[src/rtl/spi_txn_pkg.sv]
// spi_txn_pkg: state encoding, frame size and timing defaults shared by the SPI transaction controller
package spi_txn_pkg;
  typedef enum logic [2:0] {IDLE, SETUP, BIT_LO, BIT_HI, GAP, HOLD, DONE} state_e;
  localparam int NBYTES = 3;
  localparam int DEF_CLK_DIV = 5;
  localparam int DEF_CS_SETUP = 10;
  localparam int DEF_GAP_CYC = 50;
  localparam int DEF_CS_HOLD = 50;
  function automatic int max4(input int a, input int b, input int c, input int d);
    int m;
    m = a > b ? a : b;
    m = m > c ? m : c;
    return m > d ? m : d;
  endfunction
endpackage

[src/rtl/spi_byte_shift.sv]
// spi_byte_shift: clocks one byte out MSB first on SCK/MOSI and shifts MISO in at the end of each SCK high phase
module spi_byte_shift
  import spi_txn_pkg::*;
#(
  parameter int CLK_DIV = DEF_CLK_DIV
) (
  input  logic       clk,
  input  logic       rst,
  input  logic       start_i,
  input  logic [7:0] tx_i,
  input  logic       miso_i,
  output logic       sck_o,
  output logic       mosi_o,
  output logic [7:0] rx_o,
  output logic       done_o
);
  localparam int DW = $clog2(CLK_DIV + 1);
  state_e ph_q;
  logic [DW-1:0] cnt_q;
  logic [2:0] bit_q;
  logic [7:0] tx_q, rx_q;
  logic sck_q, mosi_q, last;
  assign last = cnt_q == '0;
  assign done_o = ph_q == BIT_HI && last && bit_q == '0;
  assign sck_o = sck_q;
  assign mosi_o = mosi_q;
  assign rx_o = rx_q;
  always_ff @(posedge clk or posedge rst) begin
    if (rst) begin
      ph_q <= IDLE;
      cnt_q <= '0;
      bit_q <= '0;
      tx_q <= '0;
      rx_q <= '0;
      sck_q <= 1'b0;
      mosi_q <= 1'b0;
    end else begin
      if (ph_q == BIT_HI && last) rx_q <= {rx_q[6:0], miso_i};
      // start wins over the final high phase so back-to-back bytes need no idle cycle
      if (start_i) begin
        ph_q <= BIT_LO;
        cnt_q <= DW'(CLK_DIV - 1);
        bit_q <= 3'd7;
        tx_q <= {tx_i[6:0], 1'b0};
        mosi_q <= tx_i[7];
        sck_q <= 1'b0;
      end else if (ph_q == BIT_LO) begin
        if (last) begin
          ph_q <= BIT_HI;
          sck_q <= 1'b1;
          cnt_q <= DW'(CLK_DIV - 1);
        end else cnt_q <= cnt_q - DW'(1);
      end else if (ph_q == BIT_HI) begin
        if (!last) cnt_q <= cnt_q - DW'(1);
        else if (bit_q == '0) begin
          ph_q <= IDLE;
          sck_q <= 1'b0;
        end else begin
          ph_q <= BIT_LO;
          sck_q <= 1'b0;
          bit_q <= bit_q - 3'd1;
          mosi_q <= tx_q[7];
          tx_q <= {tx_q[6:0], 1'b0};
          cnt_q <= DW'(CLK_DIV - 1);
        end
      end
    end
  end
endmodule

[src/rtl/spi_txn_ctrl.sv]
// spi_txn_ctrl: frames a cmd/addr/wdata request as a 3-byte SPI mode-0 transaction and returns the last MISO byte
module spi_txn_ctrl
  import spi_txn_pkg::*;
#(
  parameter int CLK_DIV  = DEF_CLK_DIV,
  parameter int CS_SETUP = DEF_CS_SETUP,
  parameter int GAP_CYC  = DEF_GAP_CYC,
  parameter int CS_HOLD  = DEF_CS_HOLD
) (
  input  logic       clk,
  input  logic       rst,
  input  logic       req_valid,
  output logic       req_ready,
  input  logic [7:0] req_cmd,
  input  logic [7:0] req_addr,
  input  logic [7:0] req_wdata,
  output logic       rsp_valid,
  output logic [7:0] rsp_rdata,
  output logic       busy,
  output logic       spi_cs,
  output logic       spi_sck,
  output logic       spi_mosi,
  input  logic       spi_miso
);
  localparam int CW = $clog2(max4(CLK_DIV, CS_SETUP, GAP_CYC, CS_HOLD) + 1);
  state_e st_q;
  logic [CW-1:0] cnt_q;
  logic [1:0] byte_q;
  logic [23:0] data_q;
  logic ready_q, busy_q, cs_q, rsp_valid_q;
  logic [7:0] rsp_rdata_q, tx, rx;
  logic start, byte_done;
  // byte_q indexes the next byte to launch, so NBYTES means the last byte is in flight
  assign tx = byte_q == 2'd0 ? data_q[23:16] : byte_q == 2'd1 ? data_q[15:8] : data_q[7:0];
  assign start = ((st_q == SETUP || st_q == GAP) && cnt_q == '0)
              || (st_q == BIT_LO && byte_done && byte_q != 2'(NBYTES) && GAP_CYC == 0);
  assign req_ready = ready_q;
  assign busy = busy_q;
  assign spi_cs = cs_q;
  assign rsp_valid = rsp_valid_q;
  assign rsp_rdata = rsp_rdata_q;
  spi_byte_shift #(.CLK_DIV(CLK_DIV)) u_shift (
    .clk(clk),
    .rst(rst),
    .start_i(start),
    .tx_i(tx),
    .miso_i(spi_miso),
    .sck_o(spi_sck),
    .mosi_o(spi_mosi),
    .rx_o(rx),
    .done_o(byte_done)
  );
  always_ff @(posedge clk or posedge rst) begin
    if (rst) begin
      st_q <= IDLE;
      cnt_q <= '0;
      byte_q <= '0;
      data_q <= '0;
      ready_q <= 1'b0;
      busy_q <= 1'b0;
      cs_q <= 1'b1;
      rsp_valid_q <= 1'b0;
      rsp_rdata_q <= '0;
    end else begin
      rsp_valid_q <= 1'b0;
      if (start) byte_q <= byte_q + 2'd1;
      case (st_q)
        IDLE: begin
          ready_q <= 1'b1;
          if (req_valid && ready_q) begin
            data_q <= {req_cmd, req_addr, req_wdata};
            ready_q <= 1'b0;
            busy_q <= 1'b1;
            cs_q <= 1'b0;
            byte_q <= '0;
            cnt_q <= CW'(CS_SETUP - 1);
            st_q <= SETUP;
          end
        end
        SETUP, GAP: if (cnt_q == '0) st_q <= BIT_LO; else cnt_q <= cnt_q - CW'(1);
        BIT_LO: if (byte_done) begin
          if (byte_q == 2'(NBYTES)) begin
            st_q <= HOLD;
            cnt_q <= CW'(CS_HOLD - 1);
          end else if (GAP_CYC > 0) begin
            st_q <= GAP;
            cnt_q <= CW'(GAP_CYC - 1);
          end
        end
        HOLD: if (cnt_q == '0) begin
          st_q <= DONE;
          cs_q <= 1'b1;
          busy_q <= 1'b0;
          rsp_valid_q <= 1'b1;
          rsp_rdata_q <= rx;
        end else cnt_q <= cnt_q - CW'(1);
        default: begin
          st_q <= IDLE;
          ready_q <= 1'b1;
        end
      endcase
    end
  end
endmodule
[config.mk]
export PLATFORM = asap7
export DESIGN_NAME = spi_txn_ctrl
export DESIGN_NICKNAME = d
export VERILOG_FILES = /design/src/rtl/spi_txn_pkg.sv /design/src/rtl/spi_byte_shift.sv /design/src/rtl/spi_txn_ctrl.sv
export SDC_FILE = /design/constraint.sdc
export NUM_CORES = 1
export LEC_CHECK = 0
export ABC_AREA = 1
export ABC_CLOCK_PERIOD_IN_PS = 420
export BUFFER_PORTS_ARGS = -buffer_cell BUFx2_ASAP7_75t_R
export CAP_MARGIN = 20
export CORE_MARGIN = 1
export CORE_UTILIZATION = 35
export CORNER = TC
export DETAILED_ROUTE_END_ITERATION = 8
export GPL_ROUTABILITY_DRIVEN = 0
export HOLD_SLACK_MARGIN = 8.0
export SLEW_MARGIN = 20
export SYNTH_ARGS = -nofsm -noshare
export SYNTH_HDL_FRONTEND = slang
export SYNTH_SLANG_ARGS = --single-unit
[constraint.sdc]
# times in ps, capacitances in fF
create_clock -name clk -period 420 [get_ports clk]
set_input_delay 84 -clock clk [delete_from_list [all_inputs] [get_ports clk]]
set_output_delay 84 -clock clk [all_outputs]
set_load 1 [all_outputs]
==> flow_summary.yaml, run 1 <==
status:
  status: "finished, final reports clean"
routing:
  viasPerCell: 5.84
  first_pass_iters: 3
  vias: 3444
  wl_m4_um: 53
  drt-total-wl_um: 929
  postRouteAntennaNets: 0
  drc: 0
  wl_m3_um: 453
  m2_length_um: 390
  drtIter0Drc: 39
  wire_per_inst_um: 1.57
cells_and_area:
  final_nets: 521
  num_antenna_cells: 0
  post-route-util: 0.420
  drive_above_1_share: 0.251
  nFillCells: 807
  area_growth_pct: 16.8
  final_cells: 590
clock_network:
  cts-root-buf: "BUFx4"
  cts_buffers: 9
  insertion_delay_ps: 64
  cts_setup_buffers: 0
  cts_tree: "built"
  clk_pin_slew_ps: 24
  ctsResizeCount: 0
  ctsLongestPathBuffers: 2
  htree_levels: 3
  cts.sinks: 71
  cts.hold.buffers_added: 0
worst_setup_path:
  cp-endpoint: "u_shift.tx_q[6]"
  critPathCaptureType: "register"
  crit_start: "cnt_q[0]"
  worstRegToRegCells: 7
  worstPathRequired_ps: 466
  worstPathMaxFanout: 15
  r2r_start: "cnt_q[0]"
  critical_path_arrival_ps: 391
  rrSetupSlack_ps: 75
  critical_path_class: "register to register"
  r2r_end: "u_shift.tx_q[6]"
  cp-start-kind: "register"
timing:
  worst_slack_ps: 75.2
  worst_slew_pin_slew_ps: 129
  fin_crit_sh: 0.821
  fmax_mhz: 2900
  relSlewSlack: 0.595
  final_hold_viol_count: 0
  period_minus_slack_ps: 345
  slew_violations: 0
  timing.setup.tns_ps: 0
  finalSetupViolCount: 0
  rsz0062_at_grt: "false"
  fin_skew_ps: 3.69
global_routing:
  first_global_vias: 3373
  track_usage: 0.0573
  grt_start_max_net_pins: 49
  overflow: 0
  grt_pass1_wl_um: 1580
pwr:
  power_uw: 1070
  p_per_area_mw_per_mm2: 16200
  irDropWorstVdd_mv: 2.94
  leakage_uw: 0.0425
synthesis:
  ys_seq_area_frac: 0.475
  ys_ff_latch: 71
  synth-async-reset-ratio: 1.00
  ys_top_cells_by_count: "DFFASRHQNx1 (71), NOR2x1 (61), INVx1 (44), AO21x1 (40), OAI21x1 (38)"
  ys_warn_count: 1
  netlist.area_leader.share: 0.475
  yosys.area.top_type: "DFFASRHQNx1"
  netlist_area_um2: 56.6
  synth_top_flop_cell: "DFFASRHQNx1"
  syn_avg_cell_area_um2: 0.148
  ys_top_cells_by_area: "DFFASRHQNx1 (48%), NOR2x1 (9.4%), OAI21x1 (7.8%)"
  synth_cell_type_count: 35
  synth_cells: 382
  synth_most_common_cell: "DFFASRHQNx1"
place:
  portBuffers: 41
  place_ws_ps: 76.3
  dp.cells: 574
  hpwl_um: 689
hold_path:
  hold_start: "req_addr[2]"
  worstHoldPathType: "primary input to register"
floorplanning:
  fp.coreArea_um2: 158
  io_pins: 42
  die_h_um: 14.7
  initial_core_util: 0.359
  fp-row-count: 46
  die_w_um: 14.7
  die_area_um2: 217
job:
  drv_cap: 0
==> worst min-delay path by stage <==
stage | cells after the start | endpoint | slack, ps
floorplan | 1 | u_shift.bit_q[2] | 56
global placement | 1 | u_shift.rx_o[7] | 58
detailed placement | 1 | u_shift.bit_q[2] | 59
CTS | 2 | data_q[10] | 35
global route | 2 | data_q[10] | 32
finish | 2 | data_q[10] | 38
==> cell families (layout without fill, tap and decap cells) <==
logic type / count (synthesis) / count (layout) / synth area share
simple gates: 133 / 133 / 0.243
flops: 71 / 71 / 0.475
compound gates: 107 / 107 / 0.201
xor+xnor: 2 / 2 / 0.00566
buf+inv: 68 / 114 / 0.0742
other cells: 1 / 71 / 0.000772
==> final cells by class <==
class / instances / area (um2) / area share
multi-input cells: 242 / 25.5 / 0.385
repair buffers: 45 / 3.46 / 0.0523
well taps: 92 / 2.68 / 0.0406
tie cells: 71 / 3.11 / 0.0470
flip-flops and latches: 71 / 26.9 / 0.407
inverters: 53 / 2.55 / 0.0386
clock buffers: 13 / 1.68 / 0.0254
clock inverters: 3 / 0.262 / 0.00397
==> state kept, by name, indices dropped and copies added (netlist names) <==
signal and flops:
u_shift.rx_o 8, req_ready 1, u_shift.bit_q 3, data_q 24, rsp_rdata 8, u_shift.tx_q 7
u_shift.mosi_o 1, cnt_q 6, u_shift.cnt_q 3, u_shift.ph_q 2, spi_cs 1, byte_q 2
rsp_valid 1, st_q 3, busy 1
==> worst max-delay path, stage by stage (launching register included) <==
cell         delay [ps]
DFFASRHQNx1          78
NAND2x2              28
NOR2x2               26
AND2x4               28
NAND2x2              42
NAND2x2              54
OR2x4                53
NAND2x2              12
==> through the flow <==
stage,instance area (um2),hold slack (ps)
after floorplan,59.7,56.4
after global routing,66.1,32.3
after CTS,66.1,35.3
after detailed placement,64.2,58.8
after global placement,64.2,58.4
final,66.1,37.6
==> routing by layer <==
metal | track usage | vias to the layer above | share of wire
M4 | 0.0187 | 33 | 0.057
M5 | 0.0239 | 0 | 0.033
M1 | - | 1366 | -
M3 | 0.111 | 116 | 0.49
M6 | 0 | 0 | 0
M2 | 0.128 | 1929 | 0.42
M7 | 0 | - | 0
==> where the power goes <==
part           total, uW  internal (uW)  switching [uW]
sequential           390            308            81.6
combinational        529            226             303
clock                151           77.6            73.8
==> cells in the final DEF, fill, tap and decap left out, types with 10 or more instances in the layout <==
cell / n
AND3x1: 10
AO21x1: 40
BUFx2: 41
DFFASRHQNx1: 71
INVx1: 43
NAND2x1: 18
NAND2x2: 15
NOR2x1: 61
OAI21x1: 38
TIEHIx1: 71
Power figures use the tool's default switching activity.
==> run 2, diff against run 1 <==
- ABC_AREA: 1 -> 0
- ABC_CLOCK_PERIOD_IN_PS: 420 -> 320
- clock period: 420 -> 320 ps (I/O delays scaled with it)
==> run 2 against run 1 <==
Utilization is 0.56 points higher; critical path depth is 2 lower; area after synthesis is 4.6% lower; final cell count is 2.9% lower; sequential share of layout area is 1.4 points higher; sequential power is 28% higher; global-route usage is 0.14 points higher; synthesized cell count is 5.2% lower; die area is 3.9% lower; first-iteration DRC count is 90% higher; final area is 3.4% lower; critical endpoint is now u_shift.tx_q[1].
==> flow_summary.yaml, run 2 <==
timing:
  relSlewSlack: 0.608
  finalSetupViolCount: 0
  period_minus_slack_ps: 277
  final_hold_viol_count: 0
  fmax_mhz: 3610
  slew_violations: 0
  worst_slew_pin_slew_ps: 126
  fin_crit_sh: 0.865
  timing.setup.tns_ps: 0
  worst_hold_slack_ps: 16.6
  worst_slack_ps: 43.3
  fin_skew_ps: 4.46
  rsz0062_at_grt: "false"
cells_and_area:
  area_growth_pct: 18.2
  final_cells: 573
  drive_above_1_share: 0.325
  final_nets: 507
  layout_common_cells: "DFFASRHQNx1 (71), TIEHIx1 (71), OA21x2 (45)"
  num_antenna_cells: 0
  nFillCells: 788
  largest_register_ffs: 24
  top_register: "data_q"
global_routing:
  track_usage: 0.0586
  grt_pass1_wl_um: 1610
  grt_start_max_net_pins: 54
  overflow: 0
  first_global_vias: 3394
routing:
  m2_length_um: 382
  drc: 0
  first_pass_iters: 3
  drt-total-wl_um: 942
  drtIter0Drc: 74
  wl_m3_um: 468
  wire_per_inst_um: 1.64
  postRouteAntennaNets: 0
  vias: 3551
  viasPerCell: 6.20
  wl_m4_um: 65
clock_network:
  insertion_delay_ps: 64
  clk_pin_slew_ps: 23
  ctsResizeCount: 0
  ctsLongestPathBuffers: 2
  htree_levels: 3
  cts.hold.buffers_added: 0
  cts-root-buf: "BUFx4"
  cts_tree: "built"
  cts.sinks: 71
  cts_setup_buffers: 0
  cts_buffers: 9
synthesis:
  ys_top_cells_by_area: "DFFASRHQNx1 (50%), OA21x2 (8.5%), NAND2x1 (6.8%)"
  ys_top_cells_by_count: "DFFASRHQNx1 (71), OA21x2 (45), NAND2x1 (42), INVx1 (40), AO21x1 (23)"
  synth_top_flop_cell: "DFFASRHQNx1"
  netlist_area_um2: 54.0
  yosys.area.top_type: "DFFASRHQNx1"
  ys_seq_area_frac: 0.498
  synth-async-reset-ratio: 1.00
  netlist.area_leader.share: 0.498
  synth_most_common_cell: "DFFASRHQNx1"
  syn_avg_cell_area_um2: 0.149
  synth_cells: 362
  synth_cell_type_count: 39
  ys_ff_latch: 71
  ys_warn_count: 1
worst_setup_path:
  cp-start-kind: "register"
  worstPathRequired_ps: 377
  critical_path_class: "register to register"
  critPathBufInv: 1
  cp_cell_sequence: "XNOR2x1 -> OR5x1 -> BUFx3 -> AND3x1 -> AO21x1"
  crit_family: "simple AND/OR/NAND/NOR gates"
  critPathMaxStageDelay_ps: 86
  worstPathMaxFanout: 9
  critical_path_arrival_ps: 334
  cp_slowest_cell: "DFFASRHQNx1"
  critPathCaptureType: "register"
floorplanning:
  fp-row-count: 45
  fp.coreArea_um2: 150
  die_h_um: 14.4
  die_area_um2: 208
  initial_core_util: 0.360
  die_w_um: 14.4
  io_pins: 42
place:
  dp.cells: 558
  place_ws_ps: 45.8
  portBuffers: 41
  hpwl_um: 673
job:
  drv_cap: 0
hold_path:
  worstHoldPathType: "primary input to async pin"
pwr:
  p_per_area_mw_per_mm2: 18600
  irDropWorstVdd_mv: 2.82
  leakage_uw: 0.0438
status:
  status: "finished, final reports clean"
==> run 2: report_power, final <==
part           total (uW)  internal (uW)  switching, uW  leakage (uW)
Combinational         515            271            244        0.0295
Sequential            498            410           88.4        0.0123
Clock                 175           85.3           89.5       0.00200
Total                1190            766            422        0.0438
==> run 2: cells by family (layout without fill, tap and decap cells) <==
family,Yosys count,count (layout),synth area share
DFF,71,71,0.498
and+or+nand+nor,117,117,0.203
buffers and inverters,65,116,0.0761
AOI/OAI and AO/OA,104,104,0.210
other,1,71,0.000809
xor gates and xnor gates,4,4,0.0121
==> run 2: per-stage QoR <==
stage	utilization	instance area, um2	power, uW
after floorplan	-	57.1	946
after global placement	0.414	62.2	1020
after detailed placement	0.414	62.2	1020
after CTS	0.425	63.9	1200
after global routing	0.425	63.9	1240
final	0.425	63.9	1190
==> run 2: path summary, 6_finish.rpt <==
kind	start	to	slack, ps	cells after the start
hold reg to reg	u_shift.rx_o[7]	u_shift.rx_o[7]	60	1
min in group clk	req_cmd[2]	data_q[18]	20	2
setup reg to reg	st_q[2]	u_shift.tx_q[1]	43	5
max in group asynchronous	rst	st_q[0]	213	3
setup / recovery	st_q[2]	u_shift.tx_q[1]	43	5
hold / removal	rst	rsp_rdata[0]	17	2
==> run 2: worst register-to-register path, delay by kind of cell (launching register included) <==
kind                   cells  stage delay, ps
AND/OR/NAND/NOR            2              93
flip-flops                 1              86
buffers and inverters      1              39
XOR/XNOR                   1              32
AO/OA/AOI/OAI              1              21
==> run 2: layout make-up <==
cell class                 count  area (um2)  share of cell area
clock buffer                  13        1.47              0.0231
clock inverter                 2       0.160             0.00251
inverter                      42        1.94              0.0304
multi-input combinational    225        23.0               0.360
sequential                    71        26.9               0.421
tap                           90        2.62              0.0411
tie                           71        3.11              0.0486
timing repair buffer          59        4.68              0.0733
==> run 2: metal layers <==
layer	vias up	track usage	part of all wire
M1	1380	-	-
M2	1988	0.132	0.41
M3	150	0.116	0.50
M4	33	0.0204	0.069
M5	0	0.0191	0.027
M6	0	0	0
M7	-	0	0
==> run 3, diff against run 2 <==
- ABC_CLOCK_PERIOD_IN_PS: 320 -> 290
- BUFFER_PORTS_ARGS: -buffer_cell BUFx2_ASAP7_75t_R -> -buffer_cell BUFx4_ASAP7_75t_R
- SLEW_MARGIN: 20 -> unset
- clock period: 320 -> 290 ps (I/O delays scaled with it)
==> run 3 against run 2 <==
Worst setup slack lost 36 ps; combinational power rose by 16%; sequential share of layout area down 1.1 points; critical path depth down 1; clock power is 4% higher; register-to-register slack lost 36 ps; die area is the same; first-iteration DRC count fell by 46%; sequential power up 11%; worst hold slack better by 0.98 ps; final cell count grew 1.2%; global-route usage hardly changed; critical endpoint is now u_shift.tx_q[2].
==> flow_summary.yaml, run 3 (same netlist as run 2, synthesis figures left out) <==
floorplanning:
  die_area_um2: 208
  io_pins: 42
  fp.coreArea_um2: 150
  die_h_um: 14.4
  die_w_um: 14.4
  initial_core_util: 0.360
  fp-row-count: 45
global_routing:
  overflow: 0
  m4_usage: 0.0245
  use_m3: 0.113
  first_global_vias: 3416
  track_usage: 0.0591
  grt_start_max_net_pins: 36
  top_usage_layer: "M2"
  grt_use_m2: 0.133
  grt_pass1_wl_um: 1590
timing:
  period_minus_slack_ps: 283
  relSlewSlack: 0.713
  fin_crit_sh: 0.975
  finalSetupViolCount: 0
  slew_violations: 0
  worst_slack_ps: 7.29
  timing.setup.tns_ps: 0
  fmax_mhz: 3540
  rsz0062_at_grt: "false"
  final_hold_viol_count: 0
  fin_skew_ps: 3.67
  worst_slew_pin_slew_ps: 91.8
cells_and_area:
  post-route-util: 0.437
  num_antenna_cells: 0
  final_nets: 513
  top_register: "data_q"
  largest_register_ffs: 24
  fin_area_um2: 65.6
  layout_common_cells: "DFFASRHQNx1 (71), TIEHIx1 (71), BUFx4 (50)"
  drive_above_1_share: 0.335
  area_growth_pct: 21.4
routing:
  first_pass_iters: 4
  drc: 0
  wire_per_inst_um: 1.63
  viasPerCell: 6.17
  postRouteAntennaNets: 0
  drtIter0Drc: 40
  vias: 3577
  drt-total-wl_um: 948
clock_network:
  cts.sinks: 71
  cts_tree: "built"
  cts-root-buf: "BUFx4"
  cts_setup_buffers: 0
  htree_levels: 3
  clk_pin_slew_ps: 24
  insertion_delay_ps: 64
  ctsResizeCount: 0
  cts.hold.buffers_added: 0
  cts_buffers: 9
  ctsLongestPathBuffers: 2
place:
  placed_area_um2: 64.1
  place_ws_ps: 12.6
  portBuffers: 41
  hpwl_um: 696
worst_setup_path:
  worstPathMaxFanout: 10
  worstPathRequired_ps: 349
  cp_slowest_cell: "DFFASRHQNx1"
  critPathMaxStageDelay_ps: 90
  cp_cell_sequence: "XNOR2x1 -> OR5x1 -> OA211x2 -> AO21x1"
  critPathCaptureType: "register"
  r2r_end: "u_shift.tx_q[2]"
  worstRegToRegCells: 4
  r2r_start: "st_q[0]"
  crit_family: "flip-flops"
  cp.depth: 4
  critical_path_arrival_ps: 342
  critPathBufInv: 0
  critical_path_class: "register to register"
  cp-start-kind: "register"
  rrSetupSlack_ps: 7
pwr:
  leakage_uw: 0.0472
  seqPwrFrac: 0.415
  irDropWorstVdd_mv: 4.12
  p_sw_uw: 482
  p_comb_frac: 0.449
  p_per_area_mw_per_mm2: 20300
  clkPwrFrac: 0.137
  swShare: 0.362
  p_int_uw: 850
job:
  drv_cap: 0
status:
  status: "finished, final reports clean"
hold_path:
  worstHoldPathType: "primary input to async pin"
run 3: worst reg2reg max path, stage by stage, from the launching register on:
cell         delay, ps
DFFASRHQNx1         90
XNOR2x1             32
OR5x1               75
OA211x2             57
AO21x1              23
run 3: power groups by stage:
| stage | clock network (uW) | registers (uW) | logic [uW] |
|---|---|---|---|
| 2_1_floorplan | 0 | 545 | 499 |
| 3_3_place_gp | 0 | 560 | 595 |
| 3_5_place_dp | 0 | 562 | 599 |
| 4_1_cts | 187 | 554 | 601 |
| 5_1_grt | 195 | 562 | 630 |
| 6_report | 182 | 552 | 598 |
run 3: worst max-delay path by stage:
| stage | from | slack [ps] | end |
|---|---|---|---|
| 2_1_floorplan | cnt_q[2] | 24 | spi_cs |
| 3_3_place_gp | st_q[0] | 16 | u_shift.tx_q[7] |
| 3_5_place_dp | st_q[0] | 13 | u_shift.tx_q[2] |
| 4_1_cts | st_q[0] | 8 | u_shift.tx_q[2] |
| 5_1_grt | st_q[0] | 2 | u_shift.tx_q[6] |
| 6_report | st_q[0] | 7 | u_shift.tx_q[2] |
run 3: stage by stage:
step | cells | hold slack (ps) | power (uW)
3_3_place_gp | 564 | 59.8 | 1160
4_1_cts | 580 | 16.6 | 1340
2_1_floorplan | 432 | 58.3 | 1040
5_1_grt | 580 | 15.2 | 1390
6_report | 580 | 17.6 | 1330
3_5_place_dp | 564 | 61.0 | 1160
run 3: final cells by class:
| cell class | count | area, um2 |
|---|---|---|
| Clock buffer | 10 | 0.991 |
| Clock inverter | 6 | 0.554 |
| Fill cell | 759 | 84.6 |
| Inverter | 42 | 1.94 |
| Multi-Input combinational cell | 225 | 23.0 |
| Sequential cell | 71 | 26.9 |
| Tap cell | 90 | 2.62 |
| Tie cell | 71 | 3.11 |
| Timing Repair Buffer | 65 | 6.52 |
run 3: layer usage:
| layer | vias to the layer above | wire length, um |
|---|---|---|
| M1 | 1393 | - |
| M2 | 1982 | 378 |
| M3 | 168 | 459 |
| M4 | 34 | 77 |
| M5 | 0 | 32 |
| M6 | 0 | 0 |
| M7 | - | 0 |
